==> src/rtl/gmii_tx_arbiter.sv <==
// Two-port GMII transmit arbiter: round-robin grant, registered byte mux,
// inter-frame gap enforcement, start-timeout and max-frame-length policing.
module gmii_tx_arbiter #(
    parameter int IFG_CYCLES    = 12,
    parameter int START_TIMEOUT = 16,
    parameter int MAX_FRAME     = 1530
) (
    input  logic       gmii_tx_clk,
    input  logic       rst_n,
    input  logic       req0,
    input  logic       req1,
    output logic       gnt0,
    output logic       gnt1,
    input  logic       tx_en0,
    input  logic       tx_en1,
    input  logic [7:0] txd0,
    input  logic [7:0] txd1,
    output logic       gmii_tx_en,
    output logic [7:0] gmii_txd,
    output logic       busy,
    output logic       err_timeout,
    output logic       err_oversize
);

    typedef enum logic [1:0] {
        IDLE,
        GRANT,
        XMIT,
        IFG
    } state_t;

    state_t      state;
    logic        sel;
    logic        last;
    logic [15:0] tcnt;
    logic [10:0] fcnt;

    logic        sel_en;
    logic        sel_req;
    logic [7:0]  sel_txd;
    logic        pick;

    // Mux of the granted source and the round-robin choice for the next grant.
    always_comb begin
        sel_en  = sel ? tx_en1 : tx_en0;
        sel_req = sel ? req1 : req0;
        sel_txd = sel ? txd1 : txd0;
        pick    = (req0 && req1) ? ~last : req1;
    end

    // Arbitration FSM; every output is registered here.
    // fcnt holds the number of bytes already forwarded in the current frame,
    // so it starts at 1 when the first byte is accepted in GRANT.
    always_ff @(posedge gmii_tx_clk or negedge rst_n) begin
        if (!rst_n) begin
            state        <= IDLE;
            sel          <= 1'b0;
            last         <= 1'b1;
            tcnt         <= '0;
            fcnt         <= '0;
            gnt0         <= 1'b0;
            gnt1         <= 1'b0;
            gmii_tx_en   <= 1'b0;
            gmii_txd     <= 8'h00;
            busy         <= 1'b0;
            err_timeout  <= 1'b0;
            err_oversize <= 1'b0;
        end else begin
            err_timeout  <= 1'b0;
            err_oversize <= 1'b0;
            unique case (state)
                IDLE: begin
                    gmii_tx_en <= 1'b0;
                    gmii_txd   <= 8'h00;
                    tcnt       <= '0;
                    if (req0 || req1) begin
                        sel   <= pick;
                        gnt0  <= ~pick;
                        gnt1  <= pick;
                        busy  <= 1'b1;
                        state <= GRANT;
                    end
                end
                GRANT: begin
                    if (sel_en) begin
                        gmii_tx_en <= 1'b1;
                        gmii_txd   <= sel_txd;
                        fcnt       <= 11'd1;
                        state      <= XMIT;
                    end else if (!sel_req) begin
                        gmii_tx_en <= 1'b0;
                        gmii_txd   <= 8'h00;
                        gnt0       <= 1'b0;
                        gnt1       <= 1'b0;
                        busy       <= 1'b0;
                        state      <= IDLE;
                    end else if (tcnt == 16'(START_TIMEOUT - 1)) begin
                        gmii_tx_en  <= 1'b0;
                        gmii_txd    <= 8'h00;
                        gnt0        <= 1'b0;
                        gnt1        <= 1'b0;
                        busy        <= 1'b0;
                        err_timeout <= 1'b1;
                        last        <= sel;
                        state       <= IDLE;
                    end else begin
                        gmii_tx_en <= 1'b0;
                        gmii_txd   <= sel_txd;
                        tcnt       <= tcnt + 16'd1;
                    end
                end
                XMIT: begin
                    if (!sel_en || fcnt == 11'(MAX_FRAME)) begin
                        gmii_tx_en   <= 1'b0;
                        gmii_txd     <= 8'h00;
                        gnt0         <= 1'b0;
                        gnt1         <= 1'b0;
                        err_oversize <= sel_en;
                        last         <= sel;
                        tcnt         <= '0;
                        state        <= IFG;
                    end else begin
                        gmii_tx_en <= 1'b1;
                        gmii_txd   <= sel_txd;
                        fcnt       <= fcnt + 11'd1;
                    end
                end
                IFG: begin
                    gmii_tx_en <= 1'b0;
                    gmii_txd   <= 8'h00;
                    if (tcnt == 16'(IFG_CYCLES - 1)) begin
                        busy  <= 1'b0;
                        state <= IDLE;
                    end else begin
                        tcnt <= tcnt + 16'd1;
                    end
                end
            endcase
        end
    end

endmodule

==> config.mk <==
export PLATFORM = asap7
export DESIGN_NAME = gmii_tx_arbiter
export DESIGN_NICKNAME = d
export VERILOG_FILES = /design/src/rtl/gmii_tx_arbiter.sv
export SDC_FILE = /design/constraint.sdc
export NUM_CORES = 1
export LEC_CHECK = 0
export ABC_AREA = 1
export ABC_CLOCK_PERIOD_IN_PS = 430
export BUFFER_PORTS_ARGS = -buffer_cell BUFx2_ASAP7_75t_R
export CORE_UTILIZATION = 55
export CORNER = BC
export DETAILED_ROUTE_END_ITERATION = 16
export PLACE_DENSITY = 0.84
export SLEW_MARGIN = 40
export SYNTH_ARGS = -nofsm -noshare
export SYNTH_HDL_FRONTEND = slang
export SYNTH_SLANG_ARGS = --single-unit
==> constraint.sdc <==
# times in ps, capacitances in fF
create_clock -name gmii_tx_clk -period 430 [get_ports gmii_tx_clk]
set_input_delay 43 -clock gmii_tx_clk [delete_from_list [all_inputs] [get_ports gmii_tx_clk]]
set_output_delay 43 -clock gmii_tx_clk [all_outputs]
set_load 1 [all_outputs]
==> reports/qor.csv, run 1 <==
metric,value,unit
port bufs,35,
largest family of logic cells by synthesized area,simple AND/OR/NAND/NOR gates,
Fmax,3.64,GHz
Worst-Skew Late Latency,43,ps
Final TNS setup,0,ps
post-synth top area share,37.7,%
R2R Setup Slk,155,ps
Final HPWL DP,599,um
Leakage,25.1,nW
outcome,"complete, no violations",
global-route wire length before repair,1270,um
xor and xnor area share after synthesis,2.13,%
n_diodes,0,
Final setup violation count,0,
Area growth syn-to-layout,14.7,%
M2 wire length,270,um
Worst path slowest cell,DFFASRHQNx1,
clk sinks,45,
Adder-Cell Fraction of Synth Area,0,%
critical path class,flip-flop to flip-flop,
M4 global-route usage,1.77,%
Cell Rows,33,
slew margin rel.,52.9,%
Num CTS Buffers,5,
DRT iter0 DRCs,54,
CP Launch Type,flip-flop,
WL final,749,um
# H-tree levels,2,
Worst EP required,468,ps
setup bufs post-CTS,0,
Total GRT Usage,7.85,%
M3 usage,17.6,%
total die area,123,um^2
largest net degree at the start of global routing,46,
Final Hold Fails,0,
Setup crit end,tcnt[1]$_DFFE_PN0P_,
compound-gate portion of the synthesized area,20.9,%
grt peak-use layer,M3,
CTS Buffer Depth,2,
root buffer cell,BUFx2,
Unique masters post-synth,26,
Via Count,3075,
P per Cell Area,13000,mW/mm^2
Reg2Reg Depth,8,
io pins,36,
vias in the first global route,2964,
placed inst area,51.2,um^2
Min-Delay Path Depth,3,
CTS tree,done,
dpl ws,160,ps
M2 Use GR,16.2,%
largest area contributor in the netlist,DFFASRHQNx1,
"top cells by area, synth","DFFASRHQNx1, OAI21x1, NAND2x1",
Die W,11.1,um
RSZ-0062 raised after global routing,false,
Routed Antenna Nets,0,
post-synthesis sequential area ratio,37.7,%
vias per cell,6.20,
asr flop ratio synth,100,%
"Largest stage delay, worst path",74,ps
post-route cell area,51.9,um^2
total global routing overflow,0,
final setup skew,4.87,ps
fin. max-slew vios,0,
r2r endpoint,tcnt[1]$_DFFE_PN0P_,
Final min period,275,ps
Mapped Avg Cell Area,0.130,um^2
Critical Path AT,312,ps
Seq cells post-synth,45,
share of cells above drive strength 1,24.0,%
Hold WC Path Type,input port to flip-flop,
Finished Core Util,64.5,%
post-synthesis instance total,349,
clk slew on worst S/H paths,32,ps
Placer Congestion,0.552,
Remaining DRCs,0,
Core Area,80.4,um^2
WL M4,51,um
critical-path maximum fanout,13,
Final WS setup,155,ps
Final nets,451,
crit path capture type,flip-flop,
M3 WL,397,um
Tcrit/Tclk final,63.9,%
Critical R2R Launch,sel$_DFFE_PN0P_,
initial core utilization,56.3,%
die height,11.1,um
Max Cap Violations,0,
hold_buf cts,0,
worst vdd ir,3.84,mV
Main synth FF type,DFFASRHQNx1,
post-cts resize count,0,
simple-gate share of the synthesized area,32.8,%
Mapped Area,45.2,um^2
Yosys warnings,1,
drt pass-1 iters,3,
Worst-Margin Slew,151,ps
routed wire length per instance,1.51,um
worst-path cell chain,AND2x2 -> NOR2x1 -> NAND2x1 -> INVx1 -> OAI22x1 -> NOR2x2 -> INVx4 -> OAI21x1,
Crit. Startpoint,sel$_DFFE_PN0P_,
==> per-layer routing <==
| metal | up-vias | share of wire, % |
|---|---|---|
| M1 | 1217 | - |
| M2 | 1690 | 36 |
| M3 | 133 | 53 |
| M4 | 35 | 6.8 |
| M5 | 0 | 4.0 |
| M6 | 0 | 0 |
| M7 | - | 0 |
==> through the flow <==
| step | hold WS [ps] | std cells | total power [mW] |
|---|---|---|---|
| after floorplan | 17.2 | 393 | 0.541 |
| after global routing | 13.5 | 496 | 0.701 |
| after CTS | 15.2 | 496 | 0.676 |
| after detailed placement | 38.0 | 488 | 0.596 |
| after global placement | 38.0 | 488 | 0.591 |
| final | 16.0 | 496 | 0.675 |
==> critical path: cells and delay by family (launching register included) <==
family	cells	cell delay, ps
compound gates	2	57
flops	1	74
buf+inv	2	36
simple gates	4	98
==> cells in the final DEF (no fill, tap or decap), drive strengths merged <==
cell,netlist,final
OAI22,1,1
NOR3,3,3
AND2,33,33
TIEHI,1,45
OR3,1,1
AND4,5,5
BUF,6,41
AO21,18,18
AOI211,2,2
OA21,5,5
OAI21,49,49
AOI21,10,10
AND3,6,6
NAND2,52,52
NOR2,45,45
INV,52,54
OR2,2,2
XOR2,6,6
NAND3,7,7
DFFASRHQN,45,45
==> cell families after synthesis <==
| group | Yosys count |
|---|---|
| other | 1 |
| buffers and inverters | 58 |
| AND/OR/NAND/NOR | 154 |
| flip-flops | 45 |
| XOR/XNOR | 6 |
| AO/OA/AOI/OAI | 85 |
==> state kept, by name, summed over array words and instances (netlist names) <==
register,cells
err_oversize,1
fcnt,11
state,2
gnt0,1
tcnt,16
gnt1,1
err_timeout,1
gmii_txd,8
last,1
busy,1
gmii_tx_en,1
sel,1
==> power by group <==
group          internal [mW]  total (mW)  switching, mW
Sequential             0.175       0.220         0.0450
Clock                 0.0293      0.0828         0.0535
Combinational          0.136       0.372          0.235
Total                  0.341       0.675          0.334
==> cells in the mapped netlist, drive strengths merged, types with 3 or more instances <==
master      n
NAND2      52
OAI21      49
INV        52
AND4        5
AO21       18
AND3        6
OA21        5
BUF         6
AOI21      10
NOR2       45
NAND3       7
AND2       33
DFFASRHQN  45
NOR3        3
XOR2        6
==> worst min path at each step <==
stage	startpoint	endpoint	slack [ps]
2_1_floorplan	rst_n	last$_DFFE_PN1P_	17
3_3_place_gp	busy$_DFFE_PN0P_	busy$_DFFE_PN0P_	38
3_5_place_dp	busy$_DFFE_PN0P_	busy$_DFFE_PN0P_	38
4_1_cts	req0	busy$_DFFE_PN0P_	15
5_1_grt	req0	busy$_DFFE_PN0P_	13
6_report	req0	busy$_DFFE_PN0P_	16
==> cell type report <==
type	instances	area (um^2)
Tie cell	45	1.97
Clock buffer	6	0.539
Sequential cell	45	17.1
Timing Repair Buffer	35	2.55
Fill cell	421	28.5
Clock inverter	2	0.160
Inverter	52	2.42
Multi-Input combinational cell	245	25.2
Tap cell	66	1.92
Note: power is estimated with default switching activity, not from simulation.
==> run 2: changes to the inputs <==
ABC_CLOCK_PERIOD_IN_PS = 272   (was 430)
clock period = 272 ps   (was 430 ps; I/O delays follow)
==> reports/qor.csv, run 2 (synthesized netlist as in run 1, its figures left out) <==
metric,value,unit
Biggest register,tcnt,
total global routing overflow,0,
Final Hold Fails,0,
critical-path maximum fanout,10,
drt pass-1 iters,3,
most frequent cells in the layout,"OAI21x1, NAND2x1, INVx1",
outcome,"complete, no violations",
Remaining DRCs,0,
Fmax,4.05,GHz
CTS tree,done,
fin. max-slew vios,0,
sw frac,47.2,%
Num CTS Buffers,5,
Die W,11.1,um
max reg flops,16,
RSZ-0062 raised after global routing,false,
Max Cap Violations,0,
DRT iter0 DRCs,47,
Worst-Skew Late Latency,41,ps
final setup skew,4.73,ps
Final Non-Filler Cells,510,
worst hold start,req1,
root buffer cell,BUFx2,
Worst-Margin Slew,68.5,ps
Final WS setup,25.0,ps
Comb pwr share,55.1,%
largest net degree at the start of global routing,32,
CTS Buffer Depth,2,
final hold slack,7.64,ps
initial core utilization,56.3,%
Placer Congestion,0.557,
clk sinks,45,
Core Area,80.4,um^2
die height,11.1,um
Final HPWL DP,615,um
port bufs,35,
routed wire length per instance,1.51,um
slew margin rel.,78.6,%
Cell Rows,33,
dpl ws,29.9,ps
vias in the first global route,3006,
crit path capture type,flip-flop,
internal power,0.586,mW
Area growth syn-to-layout,17.6,%
Critical R2R Launch,tcnt[0]$_DFFE_PN0P_,
io pins,36,
Tot Pwr,1.11,mW
total die area,123,um^2
n_diodes,0,
global-route wire length before repair,1320,um
Crit. Startpoint,tcnt[0]$_DFFE_PN0P_,
worst vdd ir,6.48,mV
Critical Path AT,274,ps
Top Registers,"tcnt x16, fcnt x11, gmii_txd x8",
Leakage,26.5,nW
P_sw,0.524,mW
Final TNS setup,0,ps
vias per cell,6.04,
P per Cell Area,20900,mW/mm^2
Tcrit/Tclk final,90.8,%
Worst EP required,299,ps
WL final,769,um
Routed Antenna Nets,0,
Final setup violation count,0,
Total GRT Usage,8.26,%
CP Launch Type,flip-flop,
Hold WC Path Type,input port to flip-flop,
Placed Cells,496,
clk slew on worst S/H paths,31,ps
Clk pwr share,14.3,%
Seq pwr share,30.6,%
share of cells above drive strength 1,26.4,%
# H-tree levels,2,
critical path class,flip-flop to flip-flop,
Via Count,3078,
Final min period,247,ps
Final nets,465,
==> run 2: changes by cell type in the layout (fill, tap and decap cells not counted) <==
| cell | previous run | this run |
|---|---|---|
| INVx3 | 1 | 0 |
| BUFx8 | 1 | 0 |
| INVx4 | 2 | 1 |
| BUFx3 | 0 | 8 |
| BUFx12 | 0 | 2 |
| BUFx2 | 40 | 47 |
==> run 2: path summary, 6_finish.rpt <==
check,slack (ps),depth (start not counted),to
min in group asynchronous,14,4,gmii_txd[7]$_DFF_PN0_
max,25,9,tcnt[9]$_DFFE_PN0P_
min reg2reg,39,1,gnt1$_DFFE_PN0P_
max reg2reg,25,9,tcnt[9]$_DFFE_PN0P_
max in group asynchronous,205,5,state[0]$_DFFE_PN0P_
min,8,3,sel$_DFFE_PN0P_
==> run 2: final cells by class <==
cell class                 instances  area (um^2)
timing repair buffer              49         3.69
fill                             417         27.1
sequential                        45         17.1
tap                               66         1.92
tie                               45         1.97
inverter                          52         2.42
multi-input combinational        245         25.2
clock buffer                       8        0.904
==> run 2: routing by layer <==
metal	GRT usage, %	wire length, um	up-vias
M7	0	0	-
M1	-	-	1245
M6	0	0	0
M4	2.14	57	34
M5	2.35	30	0
M2	17.3	266	1668
M3	18.3	414	131
==> run 2: power groups by stage <==
stage	registers (mW)	clock network, mW	logic (mW)
final	0.340	0.159	0.611
after global placement	0.345	0	0.603
after CTS	0.341	0.161	0.612
after detailed placement	0.347	0	0.608
after global routing	0.345	0.169	0.644
after floorplan	0.336	0	0.519
==> run 2: repair_timing <==
action | CTS | global route
setup buffers | 0 | 0
resized for setup | 0 | 0
hold endpoints to repair | 14 | 1
hold buffers | 4 | 2
==> run 2: stage by stage <==
step / utilization (%) / instance area (um^2)
after floorplan: - / 47.2
after detailed placement: 64.5 / 51.9
after global placement: 64.5 / 51.9
after global routing: 66.2 / 53.2
final: 66.2 / 53.2
after CTS: 66.0 / 53.1
==> run 2: critical path, stage by stage, from the launching register on <==
cell         delay [ps]
DFFASRHQNx1          57
NOR2x1               25
AND2x2               28
NAND2x1              11
NOR2x1               14
NAND2x1              16
NAND2x2              21
NOR2x2               28
INVx4                17
OAI21x1              11
